`config.mk`:
```
export PLATFORM = ihp-sg13g2
export DESIGN_NAME = spi_reg_bridge_flat
export DESIGN_NICKNAME = d
export VERILOG_FILES = /design/src/rtl/spi_reg_bridge_if.sv /design/src/rtl/spi_reg_bridge.sv /design/src/flat_wrapper.sv
export SDC_FILE = /design/constraint.sdc
export NUM_CORES = 1
export LEC_CHECK = 0
export ABC_AREA = 0
export BUFFER_PORTS_ARGS = -buffer_cell sg13g2_buf_4
export CAP_MARGIN = 15
export CORE_ASPECT_RATIO = 2
export CORE_UTILIZATION = 30
export CTS_CLUSTER_DIAMETER = 60
export DETAILED_ROUTE_END_ITERATION = 12
export PLACE_DENSITY = 0.61
export SLEW_MARGIN = 25
export SYNTH_ARGS = -nofsm -noshare
export SYNTH_HDL_FRONTEND = slang
export SYNTH_SLANG_ARGS = --single-unit
```
`constraint.sdc`:
```
create_clock -name clk -period 1.4 [get_ports clk]
set_input_delay 0.14 -clock clk [delete_from_list [all_inputs] [get_ports clk]]
set_output_delay 0.14 -clock clk [all_outputs]
set_load 0.02 [all_outputs]
```
`src/rtl/spi_reg_bridge_if.sv`:
```
// Bus bundle between the SPI slave driver / register file and spi_reg_bridge.
// The bridge uses the slave modport; the driving environment uses master.
interface spi_reg_bridge_if #(
  parameter int ADDR_W = 7,
  parameter int XCNT_W = 8
);
  // Handshake: rec_ready, send_ready, done, reg_wr and reg_rd are single-cycle
  // strobes with no back-pressure. rec_data qualifies rec_ready, send_data is
  // sampled by the slave on send_ready, and reg_rdata is valid exactly one
  // cycle after reg_rd.
  logic [7:0]        rec_data;
  logic              rec_ready;
  logic              send_ready;
  logic              done;
  logic [7:0]        send_data;
  logic [ADDR_W-1:0] reg_addr;
  logic [7:0]        reg_wdata;
  logic              reg_wr;
  logic              reg_rd;
  logic [7:0]        reg_rdata;
  logic [XCNT_W-1:0] frame_bytes;
  logic              busy;

  modport slave (
    input  rec_data, rec_ready, send_ready, done, reg_rdata,
    output send_data, reg_addr, reg_wdata, reg_wr, reg_rd, frame_bytes, busy
  );

  modport master (
    output rec_data, rec_ready, send_ready, done, reg_rdata,
    input  send_data, reg_addr, reg_wdata, reg_wr, reg_rd, frame_bytes, busy
  );
endinterface

```
`src/rtl/spi_reg_bridge.sv`:
```
// SPI command decoder: turns byte frames into single-cycle register accesses.
// Define SPI_REG_BRIDGE_BURST_EN for auto-incrementing addresses; default is fixed-address (FIFO-style).
module spi_reg_bridge #(
  parameter int         ADDR_W      = 7,
  parameter logic [7:0] STATUS_BYTE = 8'hA5,
  parameter int         XCNT_W      = 8
) (
  input  logic                   clk,
  input  logic                   rst,
  spi_reg_bridge_if.slave        bus,
  output logic [1:0]             dbg_state_o
);

  typedef enum logic [1:0] {
    IDLE     = 2'd0,
    WR_DATA  = 2'd1,
    RD_FETCH = 2'd2,
    RD_DATA  = 2'd3
  } state_t;

  state_t            state_q;
  logic [ADDR_W-1:0] addr_q;
  logic [ADDR_W-1:0] addr_d;
  logic [7:0]        send_data_q;
  logic [ADDR_W-1:0] reg_addr_q;
  logic [7:0]        reg_wdata_q;
  logic              reg_wr_q;
  logic              reg_rd_q;
  logic              cap_q;
  logic              first_q;
  logic [XCNT_W-1:0] frame_q;
  logic [XCNT_W-1:0] frame_d;
  logic              busy_q;
  logic              wait_q;
  logic              busy_shadow_q;
  logic [ADDR_W-1:0] cmd_addr;
  logic              cmd_accept;

`ifdef SPI_REG_BRIDGE_BURST_EN
  assign addr_d = addr_q + ADDR_W'(1);
`else
  assign addr_d = addr_q;
`endif

  assign frame_d    = (frame_q == {XCNT_W{1'b1}}) ? frame_q : frame_q + XCNT_W'(1);
  assign cmd_addr   = bus.rec_data[ADDR_W-1:0];
  assign cmd_accept = bus.rec_ready & ~wait_q & ~bus.done;

  always_ff @(posedge clk or posedge rst) begin
    if (rst) begin
      state_q     <= IDLE;
      addr_q      <= '0;
      send_data_q <= STATUS_BYTE;
      reg_addr_q  <= '0;
      reg_wdata_q <= '0;
      reg_wr_q    <= 1'b0;
      reg_rd_q    <= 1'b0;
      cap_q       <= 1'b0;
      first_q     <= 1'b0;
      frame_q     <= '0;
      busy_q      <= 1'b0;
    end else begin
      reg_wr_q <= 1'b0;
      reg_rd_q <= 1'b0;
      cap_q    <= reg_rd_q;
      unique case (state_q)
        IDLE: begin
          send_data_q <= STATUS_BYTE;
          if (cmd_accept) begin
            addr_q  <= cmd_addr;
            frame_q <= '0;
            busy_q  <= 1'b1;
            if (bus.rec_data[7]) begin
              state_q    <= RD_FETCH;
              reg_rd_q   <= 1'b1;
              reg_addr_q <= cmd_addr;
            end else begin
              state_q <= WR_DATA;
            end
          end
        end
        WR_DATA: begin
          if (bus.rec_ready) begin
            reg_wr_q    <= 1'b1;
            reg_addr_q  <= addr_q;
            reg_wdata_q <= bus.rec_data;
            addr_q      <= addr_d;
            frame_q     <= frame_d;
          end
        end
        RD_FETCH: begin
          if (cap_q) begin
            send_data_q <= bus.reg_rdata;
            first_q     <= 1'b1;
            state_q     <= RD_DATA;
          end
        end
        RD_DATA: begin
          if (cap_q) send_data_q <= bus.reg_rdata;
          // The first send_ready is the slave reloading the turnaround byte.
          if (bus.send_ready) begin
            if (first_q) begin
              first_q <= 1'b0;
            end else if (!bus.done) begin
              addr_q     <= addr_d;
              reg_addr_q <= addr_d;
              reg_rd_q   <= 1'b1;
              frame_q    <= frame_d;
            end
          end
        end
        default: state_q <= IDLE;
      endcase
      if (bus.done) begin
        state_q     <= IDLE;
        busy_q      <= 1'b0;
        send_data_q <= STATUS_BYTE;
        reg_rd_q    <= 1'b0;
        cap_q       <= 1'b0;
        first_q     <= 1'b0;
      end
    end
  end

  // Survives rst so a frame cut by reset is skipped until its chip select ends.
  always_ff @(posedge clk) begin
    if (rst) begin
      if (busy_shadow_q) wait_q <= 1'b1;
    end else begin
      busy_shadow_q <= busy_q;
      if (bus.done) wait_q <= 1'b0;
    end
  end

  assign bus.send_data   = send_data_q;
  assign bus.reg_addr    = reg_addr_q;
  assign bus.reg_wdata   = reg_wdata_q;
  assign bus.reg_wr      = reg_wr_q;
  assign bus.reg_rd      = reg_rd_q;
  assign bus.frame_bytes = frame_q;
  assign bus.busy        = busy_q;
  assign dbg_state_o     = state_q;

endmodule

```
`src/flat_wrapper.sv`:
```
// flat-port wrapper written by rule: the top's interface ports become plain ports
module spi_reg_bridge_flat 
#(
  parameter int         ADDR_W      = 7,
  parameter logic [7:0] STATUS_BYTE = 8'hA5,
  parameter int         XCNT_W      = 8
)
  (clk, rst, dbg_state_o, bus_rec_data, bus_rec_ready, bus_send_ready, bus_done, bus_reg_rdata, bus_send_data, bus_reg_addr, bus_reg_wdata, bus_reg_wr, bus_reg_rd, bus_frame_bytes, bus_busy);
  spi_reg_bridge_if #(.ADDR_W(ADDR_W), .XCNT_W(XCNT_W)) bus_i ();
  input  logic clk;
  input  logic rst;
  output logic [1:0] dbg_state_o;
  input wire logic [$bits(bus_i.rec_data)-1:0] bus_rec_data;
  input wire logic [$bits(bus_i.rec_ready)-1:0] bus_rec_ready;
  input wire logic [$bits(bus_i.send_ready)-1:0] bus_send_ready;
  input wire logic [$bits(bus_i.done)-1:0] bus_done;
  input wire logic [$bits(bus_i.reg_rdata)-1:0] bus_reg_rdata;
  output wire logic [$bits(bus_i.send_data)-1:0] bus_send_data;
  output wire logic [$bits(bus_i.reg_addr)-1:0] bus_reg_addr;
  output wire logic [$bits(bus_i.reg_wdata)-1:0] bus_reg_wdata;
  output wire logic [$bits(bus_i.reg_wr)-1:0] bus_reg_wr;
  output wire logic [$bits(bus_i.reg_rd)-1:0] bus_reg_rd;
  output wire logic [$bits(bus_i.frame_bytes)-1:0] bus_frame_bytes;
  output wire logic [$bits(bus_i.busy)-1:0] bus_busy;
  assign bus_i.rec_data = bus_rec_data;
  assign bus_i.rec_ready = bus_rec_ready;
  assign bus_i.send_ready = bus_send_ready;
  assign bus_i.done = bus_done;
  assign bus_i.reg_rdata = bus_reg_rdata;
  assign bus_send_data = bus_i.send_data;
  assign bus_reg_addr = bus_i.reg_addr;
  assign bus_reg_wdata = bus_i.reg_wdata;
  assign bus_reg_wr = bus_i.reg_wr;
  assign bus_reg_rd = bus_i.reg_rd;
  assign bus_frame_bytes = bus_i.frame_bytes;
  assign bus_busy = bus_i.busy;
  spi_reg_bridge #(.ADDR_W(ADDR_W), .STATUS_BYTE(STATUS_BYTE), .XCNT_W(XCNT_W)) u_core (.clk(clk), .rst(rst), .bus(bus_i), .dbg_state_o(dbg_state_o));
endmodule
```
==> results.tsv, run 1 <==
stage	metric	value	unit
routing	Final ANT Viol Nets	0	
die	IO Count	57	
finish	sequential cell area	0.00230	mm²
synthesis	mapped cell area	0.00381	mm²
clock_network	worst skew pair latency	0.18	ns
timing	Final min period	1.19	ns
finish	fin util	0.400	
setup_path	startpoint types	flip-flop	
timing	max-fanout violation count	0	
power_and_ir_drop	Worst IR Drop VDD	0.00719	V
synthesis	XOR/XNOR Fraction of Synth Area	0	
timing	clk_skew	0.00269	ns
die	Die W	115	µm
die	n_taps	0	
synthesis	Seq/Total Area, Yosys	0.604	
finish	fill count	788	
timing	final setup violating endpoints	0	
routing	DR WL/cell	28.1	µm
setup_path	Crit Path Class	flip-flop to flip-flop	
synthesis	Yosys reg bits	47	
clock_network	Worst-path clk slew	0.03	ns
placement	I/O Buffers	56	
synthesis	Yosys top cell by area	dfrbpq_1	
global_route	GRT Residual Overflow	0	
routing	First-pass DRT Iterations	4	
placement	Placed Instances	267	
power_and_ir_drop	leak pwr	487	nW
die	Initial Util	0.310	
die	core area	0.0123	mm²
finish	Final #Nets	299	
timing	Worst-Margin Slew	0.386	ns
placement	Placer Congestion	0.490	
timing	TNS Setup	0	ns
die	# rows	41	
synthesis	syn_area_per_cell	19.1	µm²
clock_network	Root Buffer	buf_8	
clock_network	clock sink count	47	
status	outcome	completed	
finish	share of layout cells above drive strength 1	0.278	
routing	drt drc	0	
routing	via count	1640	
synthesis	Commonest cells post-synth	47 x dfrbpq_1, 31 x a21oi_1, 18 x nand2_1	
timing	unrepaired setup endpoints after global routing	no	
worst_hold_path	Min-Delay Path Class	input port to flip-flop	
synthesis	multiplexer share of the synthesized area	0.0762	
clock_network	CTS Buf Count	9	
setup_path	Worst EP required	1.45	ns
finish	design area	0.00492	mm²
setup_path	critical path arrival	1.24	ns
synthesis	ranking of synthesized cells by area	dfrbpq_1 60%, mux2_1 7.6%, a21oi_1 7.4%	
job	max-cap viol count	0	
synthesis	post-synthesis cell count	199	
placement	hpwl dp	6.28	mm
global_route	initial antenna violation count	0	
timing	Slew Viols, Final	0	
power_and_ir_drop	PD cells	760	mW/mm²
synthesis	YS warnings	1	
clock_network	Post-CTS Setup Bufs	0	
clock_network	CTS Hold Buffers Added	0	
clock_network	CTS-repair resized insts	0	
synthesis	simple-gate share of the synthesized area	0.141	
finish	area occupied by multi-input gates	0.00133	mm²
placement	Placed Area	0.00470	mm²
synthesis	count leader, synth	dfrbpq_1	
global_route	first-pass GRT wire length	11.9	mm
finish	Area Growth Syn to Fin	29.0	%
clock_network	H-tree Lvls	3	
synthesis	post-synth top area share	0.604	
synthesis	commonest register cell after synthesis	dfrbpq_1	
timing	max frequency	844	MHz
timing	relative slew slack	0.846	
routing	Starting DRT DRC Count	89	
global_route	vias in the first global route	1669	
global_route	Total GRT Usage	0.0521	
timing	final hold viol count	0	
finish	Layout Cells excl Fill	277	
synthesis	largest family of logic cells by synthesized area	simple AND/OR/NAND/NOR gates	
clock_network	maximum root-to-sink buffer count	2	
global_route	maximum number of pins on one net before global-route repair	9	
finish	antenna cells	0	
die	full die area	0.0223	mm²
clock_network	TritonCTS clock tree	done	
synthesis	synth unique cells	26	
routing	routed wire length	7.80	mm
setup_path	CP Capture Type	flip-flop	
synthesis	post-synthesis compound-gate area fraction	0.131	
setup_path	Crit Path Max Fanout	8	
routing	DR vias/cell	5.92	
die	chip height	194	µm
timing	Final period util	0.847	
[critical path: stages (launching register included)]
cell and delay, ns:
dfrbpq_1 0.22, nand2_1 0.10, or4_1 0.22, a22oi_1 0.14
buf_1 0.25, nor2_1 0.07, a21oi_1 0.06
[layout by cell type (no fill, tap or decap)]
cell type,instances
buf_4,56
dfrbpq_1,47
a21oi_1,31
nand2_1,18
buf_1,17
mux2_1,16
nor2_1,15
and2_1,12
inv_1,11
o21ai_1,10
buf_8,10
a21o_1,5
nor2_2,3
a21oi_2,3
nand3_1,3
buf_2,3
a22oi_1,2
nor4_1,2
nor2b_1,2
nand4_1,2
nor3_1,2
tiehi,2
inv_4,1
or4_1,1
nand2_2,1
and4_1,1
nand2b_1,1
[worst paths after layout]
kind                                        from  slack, ns                       to  cells after the start
min in group asynchronous                    rst       0.36  u_core.bus.send_data[6]                      2
max reg2reg                u_core.dbg_state_o[1]       0.21   u_core.bus.reg_addr[0]                      6
min reg2reg                    u_core.bus.reg_rd       0.29             u_core.cap_q                      1
max                        u_core.dbg_state_o[1]       0.21   u_core.bus.reg_addr[0]                      6
min                                     bus_done       0.12           u_core.first_q                      2
max in group asynchronous                    rst       0.73         u_core.addr_d[2]                      4
[logic make-up after synthesis]
group                  after synthesis
other                                1
flip-flops                          47
AO/OA/AOI/OAI                       51
buffers and inverters               21
AND/OR/NAND/NOR                     63
multiplexers                        16
[flip-flops by register name (all words and copies together), names as in the netlist]
| name | cells |
|---|---|
| u_core.addr_d | 7 |
| u_core.bus.frame_bytes | 8 |
| u_core.busy_shadow_q | 1 |
| u_core.dbg_state_o | 2 |
| u_core.bus.busy | 1 |
| u_core.wait_q | 1 |
| u_core.bus.reg_addr | 7 |
| u_core.bus.reg_wdata | 8 |
| u_core.bus.reg_wr | 1 |
| u_core.bus.send_data | 8 |
| u_core.cap_q | 1 |
| u_core.first_q | 1 |
| u_core.bus.reg_rd | 1 |
[where the power goes]
| group | internal, mW | switching, mW | total (mW) |
|---|---|---|---|
| logic | 0.354 | 0.305 | 0.659 |
| registers | 2.17 | 0.107 | 2.28 |
| clock network | 0.474 | 0.324 | 0.798 |
[routing by layer]
layer / wire, µm / GRT usage / share of wire
Metal5: 0 / 0 / 0
Metal4: 167 / 0.00105 / 0.021
Metal3: 2780 / 0.0660 / 0.36
Metal2: 4850 / 0.150 / 0.62
[layout make-up]
cell class,count,area share
tie,2,0.00295
clock buffer,9,0.0432
timing repair buffer,77,0.201
clock inverter,1,0.00111
inverter,11,0.0133
multi-input combinational,130,0.270
sequential,47,0.468
[metrics by stage]
stage          hold slack [ns]  power (mW)  setup WS (ns)
6_report                 0.119        3.74          0.215
5_1_grt                  0.113        3.90          0.108
4_1_cts                  0.109        3.78          0.212
3_5_place_dp             0.282        2.97          0.220
3_3_place_gp             0.284        2.96          0.251
2_1_floorplan            0.246        2.62          0.249
No activity file was read; power rests on OpenSTA's default activity.
==> run 2, diff against run 1 <==
ABC_AREA = 1   (was 0)
clock period = 1.1 ns   (was 1.4 ns; I/O delays follow)
==> run 2 against run 1 <==
Setup slack worse by 0.11 ns. Critical path depth grew 1. Clock-buffer cell count stayed put. Clock skew hardly changed. Critical path type unchanged.
==> results.tsv, run 2 <==
stage	metric	value	unit	change
synthesis	post-synthesis cell count	236		+19%
placement	Placer Congestion	0.484		-1.2%
clock_network	Root Buffer	buf_8		
finish	most frequent cells in the layout	57 x buf_4, 49 x nand2_1, 45 x dfrbpq_1, 34 x o21ai_1		
clock_network	CTS Hold Buffers Added	0		unchanged
timing	max frequency	1010	MHz	+20%
routing	via count	1750		+6.7%
finish	Area Growth Syn to Fin	33.8	%	
global_route	first-pass GRT wire length	11.8	mm	-0.84%
setup_path	CP Capture Type	flip-flop		
die	core area	0.0123	mm²	unchanged
timing	max-fanout violation count	0		unchanged
status	outcome	completed		
routing	Starting DRT DRC Count	80		-10%
synthesis	YS warnings	1		unchanged
finish	commonest non-fill, non-tap cell in the layout	buf_4		
setup_path	worst-path cell chain	buf_1 > inv_1 > nand2_1 > nor2b_1 > inv_1 > nand3_1 > mux2_1		
finish	design area	0.00511	mm²	+3.9%
timing	Slew Viols, Final	0		unchanged
global_route	GRT Residual Overflow	0		unchanged
routing	routed wire length	7.51	mm	-3.7%
synthesis	Yosys reg bits	47		unchanged
global_route	initial antenna violation count	0		unchanged
timing	Final period util	0.901		+0.0545
setup_path	critical path arrival	1.05	ns	-0.19 ns
setup_path	CP max stage cell	dfrbpq_2		
die	Initial Util	0.311		+0.000591
clock_network	Worst-path clk slew	0.03	ns	about the same
die	n_taps	0		unchanged
finish	antenna cells	0		unchanged
setup_path	Worst EP required	1.16	ns	-0.29 ns
die	IO Count	57		unchanged
timing	Final min period	0.991	ns	-0.194 ns
job	max-cap viol count	0		unchanged
global_route	vias in the first global route	1872		+12%
power_and_ir_drop	Comb pwr share	0.201		+0.025
power_and_ir_drop	switching power	1.09	mW	+48%
synthesis	ranking of synthesized cells by area	dfrbpq_1 60%, nand2_1 9.3%, o21ai_1 8.1%		
setup_path	Crit path max-delay family	simple AND/OR/NAND/NOR gates		
synthesis	count leader, synth	nand2_1		
worst_hold_path	Min-Delay Path Class	input port to flip-flop		
placement	Placed Area	0.00484	mm²	+3.1%
setup_path	Crit Path Class	flip-flop to flip-flop		
power_and_ir_drop	Pwr Total	5.05	mW	+35%
timing	final hold viol count	0		unchanged
synthesis	synth unique cells	17		-35%
routing	drt drc	0		unchanged
timing	TNS Setup	0	ns	unchanged
setup_path	startpoint types	flip-flop		
clock_network	worst skew pair latency	0.17	ns	about the same
timing	Fin Hold WS	0.0773	ns	-0.0417 ns
timing	relative slew slack	0.882		+0.0362
synthesis	syn_area_per_cell	16.2	µm²	-16%
routing	DR vias/cell	5.26		-11%
routing	First-pass DRT Iterations	4		unchanged
setup_path	slowest stage delay, CP	0.21	ns	-0.04 ns
synthesis	commonest register cell after synthesis	dfrbpq_1		
synthesis	Commonest cells post-synth	49 x nand2_1, 47 x dfrbpq_1, 34 x o21ai_1		
clock_network	clock sink count	47		unchanged
routing	Final ANT Viol Nets	0		unchanged
global_route	maximum number of pins on one net before global-route repair	9		unchanged
power_and_ir_drop	Int Pwr	3.96	mW	+32%
clock_network	maximum root-to-sink buffer count	2		unchanged
placement	I/O Buffers	56		unchanged
power_and_ir_drop	Clock Power Share	0.201		-0.013
finish	Final #Nets	355		+19%
timing	clk_skew	0.00245	ns	-0.000241 ns
power_and_ir_drop	switching part of the total	0.216		+0.0193
finish	share of layout cells above drive strength 1	0.252		-0.0257
timing	final worst slack	0.109	ns	-0.106 ns
clock_network	TritonCTS clock tree	done		
synthesis	Seq/Total Area, Yosys	0.603		-0.00116
synthesis	Yosys top cell by area	dfrbpq_1		
clock_network	H-tree Lvls	3		unchanged
timing	Worst-Margin Slew	0.295	ns	-0.0908 ns
power_and_ir_drop	PD cells	988	mW/mm²	+30%
clock_network	CTS Buf Count	9		unchanged
timing	unrepaired setup endpoints after global routing	no		
synthesis	post-synth top area share	0.603		-0.00116
die	# rows	41		unchanged
power_and_ir_drop	sequential share of power	0.598		-0.012
power_and_ir_drop	leak pwr	479	nW	-1.8%
setup_path	worst path bufs/invs	3		+2
routing	DR WL/cell	22.5	µm	-20%
synthesis	mapped cell area	0.00382	mm²	+0.19%
setup_path	CP most frequent cell	inv_1		
placement	hpwl dp	6.03	mm	-4.0%
die	full die area	0.0223	mm²	+0.14%
setup_path	Crit Path Max Fanout	5		-3
die	Die W	115	µm	about the same
timing	final setup violating endpoints	0		unchanged
placement	Place WS	0.0309	ns	-0.189 ns
power_and_ir_drop	Worst IR Drop VDD	0.00400	V	-44%
global_route	Total GRT Usage	0.0495		-0.00261
die	chip height	195	µm	about the same
## run 2: what timing repair did
item / CTS / global route
setup buffers: 0 / 4
resized for setup: 0 / 6
setup endpoints to repair: 0 / 12
endpoints found under the hold margin: 0 / 0
## run 2: layout make-up
cell class | instances | area [µm²]
clock buffers | 9 | 212
tie cells | 2 | 14.5
fillers | 766 | 7170
inverters | 28 | 154
multi-input cells | 153 | 1300
repair buffers | 93 | 1120
clock inverters | 1 | 5.44
flip-flops and latches | 47 | 2310
## run 2: power groups by stage
stage / Sequential [mW] / Combinational (mW) / Clock, mW
6_report: 3.02 / 1.02 / 1.01
5_1_grt: 3.05 / 1.13 / 1.10
4_1_cts: 3.02 / 1.03 / 1.04
3_5_place_dp: 3.04 / 1.02 / 0
3_3_place_gp: 3.04 / 1.01 / 0
2_1_floorplan: 3.17 / 0.330 / 0
## run 2: path summary, 6_finish.rpt
check	startpoint	end	slack, ns	cells past startpoint
hold reg to reg	u_core.bus.reg_rd	u_core.cap_q	0.28	1
max in group asynchronous	rst	u_core.addr_d[6]	0.58	4
setup / recovery	u_core.dbg_state_o[0]	u_core.dbg_state_o[1]	0.11	7
hold / removal	bus_reg_rdata[2]	u_core.bus.send_data[2]	0.08	2
min in group asynchronous	rst	u_core.bus.reg_addr[4]	0.32	3
setup reg to reg	u_core.dbg_state_o[0]	u_core.dbg_state_o[1]	0.11	7
## run 2: cell families after synthesis
| group | synth area share |
|---|---|
| other | 0.00190 |
| muxes | 0.00475 |
| AOI/OAI and AO/OA | 0.131 |
| xor gates and xnor gates | 0.00380 |
| DFF | 0.603 |
| and+or+nand+nor | 0.199 |
| buffers and inverters | 0.0570 |
## run 2: per-layer routing
metal | track usage | vias up | routed length [µm]
Metal1 | - | 996 | -
Metal2 | 0.140 | 748 | 4710
Metal3 | 0.0646 | 6 | 2780
Metal4 | 0 | 0 | 18
Metal5 | 0 | - | 0
## run 2: through the flow
stage	cells	utilization
floorplan	237	-
global placement	319	0.395
detailed placement	319	0.395
CTS	329	0.412
global route	333	0.416
finish	333	0.416
==> run 3, diff against run 2 <==
CELL_PAD_IN_SITES_DETAIL_PLACEMENT = 0   (was unset)
CELL_PAD_IN_SITES_GLOBAL_PLACEMENT = 2   (was unset)
PLACE_DENSITY = 0.84   (was 0.61)
==> run 3 against run 2 <==
Die area is the same. Worst hold slack improved by 0.0042 ns. Sequential cell count stayed put. Non-clock buffer count grew 4. Via count increased by 4.1%. Critical path type unchanged. Critical endpoint unchanged. Highest routed layer unchanged.
==> results.tsv, run 3 (same netlist as run 2, synthesis figures left out) <==
stage	metric	value	unit	change
timing	final setup violating endpoints	0		unchanged
setup_path	worst-path cell chain	nor2_2 > nand3_1 > buf_1 > nand3_1 > mux2_1		
timing	max frequency	970	MHz	-3.8%
die	n_taps	0		unchanged
die	chip height	195	µm	unchanged
placement	Placed Instances	319		unchanged
power_and_ir_drop	Pwr Total	5.06	mW	+0.34%
setup_path	Crit Path Class	flip-flop to flip-flop		
timing	Final period util	0.937		+0.0358
routing	First-pass DRT Iterations	4		unchanged
power_and_ir_drop	Worst IR Drop VDD	0.0105	V	+160%
clock_network	CTS Buf Count	9		unchanged
timing	relative slew slack	0.905		+0.0231
setup_path	r2r worst-path depth	5		-2
die	full die area	0.0223	mm²	unchanged
die	Initial Util	0.311		unchanged
placement	I/O Buffers	56		unchanged
timing	clk_skew	0.00289	ns	+0.000438 ns
timing	final worst slack	0.0693	ns	-0.0393 ns
clock_network	Root Buffer	buf_8		
finish	commonest non-fill, non-tap cell in the layout	buf_4		
timing	Final min period	1.03	ns	+0.0393 ns
clock_network	worst skew pair latency	0.17	ns	about the same
finish	Final #Nets	359		+1.1%
finish	most frequent cells in the layout	57 x buf_4, 48 x nand2_1, 47 x dfrbpq_1, 34 x o21ai_1, 31 x buf_1		
finish	area occupied by multi-input gates	0.00130	mm²	+0.56%
setup_path	worst path bufs/invs	1		-2
finish	antenna cells	0		unchanged
global_route	initial antenna violation count	0		unchanged
routing	routed wire length	7.80	mm	+3.9%
clock_network	clock sink count	47		unchanged
die	IO Count	57		unchanged
job	max-cap viol count	0		unchanged
routing	DR vias/cell	5.40		+2.8%
setup_path	r2r endpoint	u_core.dbg_state_o[1]		
timing	Slew Viols, Final	0		unchanged
timing	Worst-Margin Slew	0.238	ns	-0.0578 ns
finish	share of layout cells above drive strength 1	0.255		+0.00294
die	core area	0.0123	mm²	unchanged
finish	Area Growth Syn to Fin	34.7	%	
clock_network	TritonCTS clock tree	done		
clock_network	CTS Hold Buffers Added	0		unchanged
die	Die W	115	µm	unchanged
finish	fin util	0.419		+0.00296
setup_path	Crit path max-delay family	simple AND/OR/NAND/NOR gates		
global_route	GRT Residual Overflow	0		unchanged
routing	Starting DRT DRC Count	73		-8.8%
setup_path	Crit Path Max Fanout	8		+3
global_route	maximum number of pins on one net before global-route repair	9		unchanged
power_and_ir_drop	leak pwr	470	nW	-1.9%
placement	hpwl dp	6.23	mm	+3.3%
setup_path	CP most frequent cell	nand3_1		
finish	sequential cell area	0.00230	mm²	-0.16%
setup_path	reg2reg setup slack	0.07	ns	-0.04 ns
worst_hold_path	Hold Crit Depth	2		unchanged
setup_path	startpoint types	flip-flop		
worst_hold_path	Hold Crit Start	bus_reg_rdata[7]		
status	outcome	completed		
setup_path	critical path arrival	1.08	ns	+0.03 ns
routing	drt drc	0		unchanged
timing	final hold viol count	0		unchanged
placement	Placer Congestion	0.476		-1.7%
setup_path	slowest stage delay, CP	0.23	ns	+0.02 ns
die	# rows	41		unchanged
setup_path	Worst EP required	1.15	ns	about the same
clock_network	H-tree Lvls	3		unchanged
routing	DR WL/cell	23.1	µm	+2.6%
setup_path	CP max stage cell	dfrbpq_1		
clock_network	maximum root-to-sink buffer count	2		unchanged
power_and_ir_drop	PD cells	984	mW/mm²	-0.36%
setup_path	CP Capture Type	flip-flop		
routing	Final ANT Viol Nets	0		unchanged
routing	via count	1821		+4.1%
setup_path	worst flop-to-flop path startpoint	u_core.dbg_state_o[1]		
worst_hold_path	Min-Delay Path Class	input port to flip-flop		
placement	Place WS	0.0344	ns	+0.00355 ns
finish	fill count	801		+4.6%
finish	Layout Cells excl Fill	337		+1.2%
global_route	vias in the first global route	1842		-1.6%
global_route	Total GRT Usage	0.0522		+0.00265
timing	max-fanout violation count	0		unchanged
global_route	first-pass GRT wire length	12.4	mm	+4.6%
worst_hold_path	Hold EP	u_core.bus.send_data[7]		
clock_network	Worst-path clk slew	0.03	ns	about the same
run 3: where the power goes:
part           total (mW)  switching (mW)  internal (mW)
sequential           3.01           0.147           2.86
clock                1.02           0.416          0.604
combinational        1.03           0.541          0.493
total                5.06            1.10           3.96
run 3: repair_timing:
item,CTS,global route
setup buffers,0,8
setup endpoints to repair,0,15
hold endpoints to repair,0,0
resized for setup,0,6
run 3: final cells by class:
class,instances,share of cell area
Sequential cell,47,0.448
Multi-Input combinational cell,153,0.254
Clock buffer,9,0.0413
Clock inverter,1,0.00106
Inverter,28,0.0303
Timing Repair Buffer,97,0.223
Tie cell,2,0.00282
run 3: worst max-delay path by stage:
| stage | from | to | cells past startpoint |
|---|---|---|---|
| floorplan | u_core.dbg_state_o[1] | u_core.bus.reg_addr[2] | 10 |
| global placement | u_core.bus.frame_bytes[2] | u_core.bus.frame_bytes[7] | 7 |
| detailed placement | u_core.dbg_state_o[1] | u_core.bus.reg_addr[6] | 7 |
| CTS | u_core.dbg_state_o[1] | u_core.bus.reg_addr[6] | 7 |
| global route | u_core.bus.frame_bytes[1] | u_core.bus.frame_bytes[7] | 7 |
| finish | u_core.dbg_state_o[1] | u_core.dbg_state_o[1] | 5 |
run 3: metrics by stage:
stage | TNS, ns | hold slack, ns | area, µm²
finish | 0 | 0.0815 | 5140
floorplan | 0 | 0.163 | 3830
detailed placement | 0 | 0.262 | 4850
CTS | 0 | 0.0715 | 5060
global route | -0.0187 | 0.0642 | 5140
global placement | 0 | 0.257 | 4850
run 3: worst reg2reg max path, stage delays in order, from the launching register on:
cell and delay [ns]:
dfrbpq_1 0.23, nor2_2 0.06, nand3_1 0.06, buf_1 0.18
nand3_1 0.19, mux2_1 0.19
run 3: per-layer routing:
metal | routed length [µm] | track usage | share of wire
Metal4 | 23 | 0 | 0.0030
Metal5 | 0 | 0 | 0
Metal2 | 5100 | 0.150 | 0.65
Metal3 | 2670 | 0.0656 | 0.34
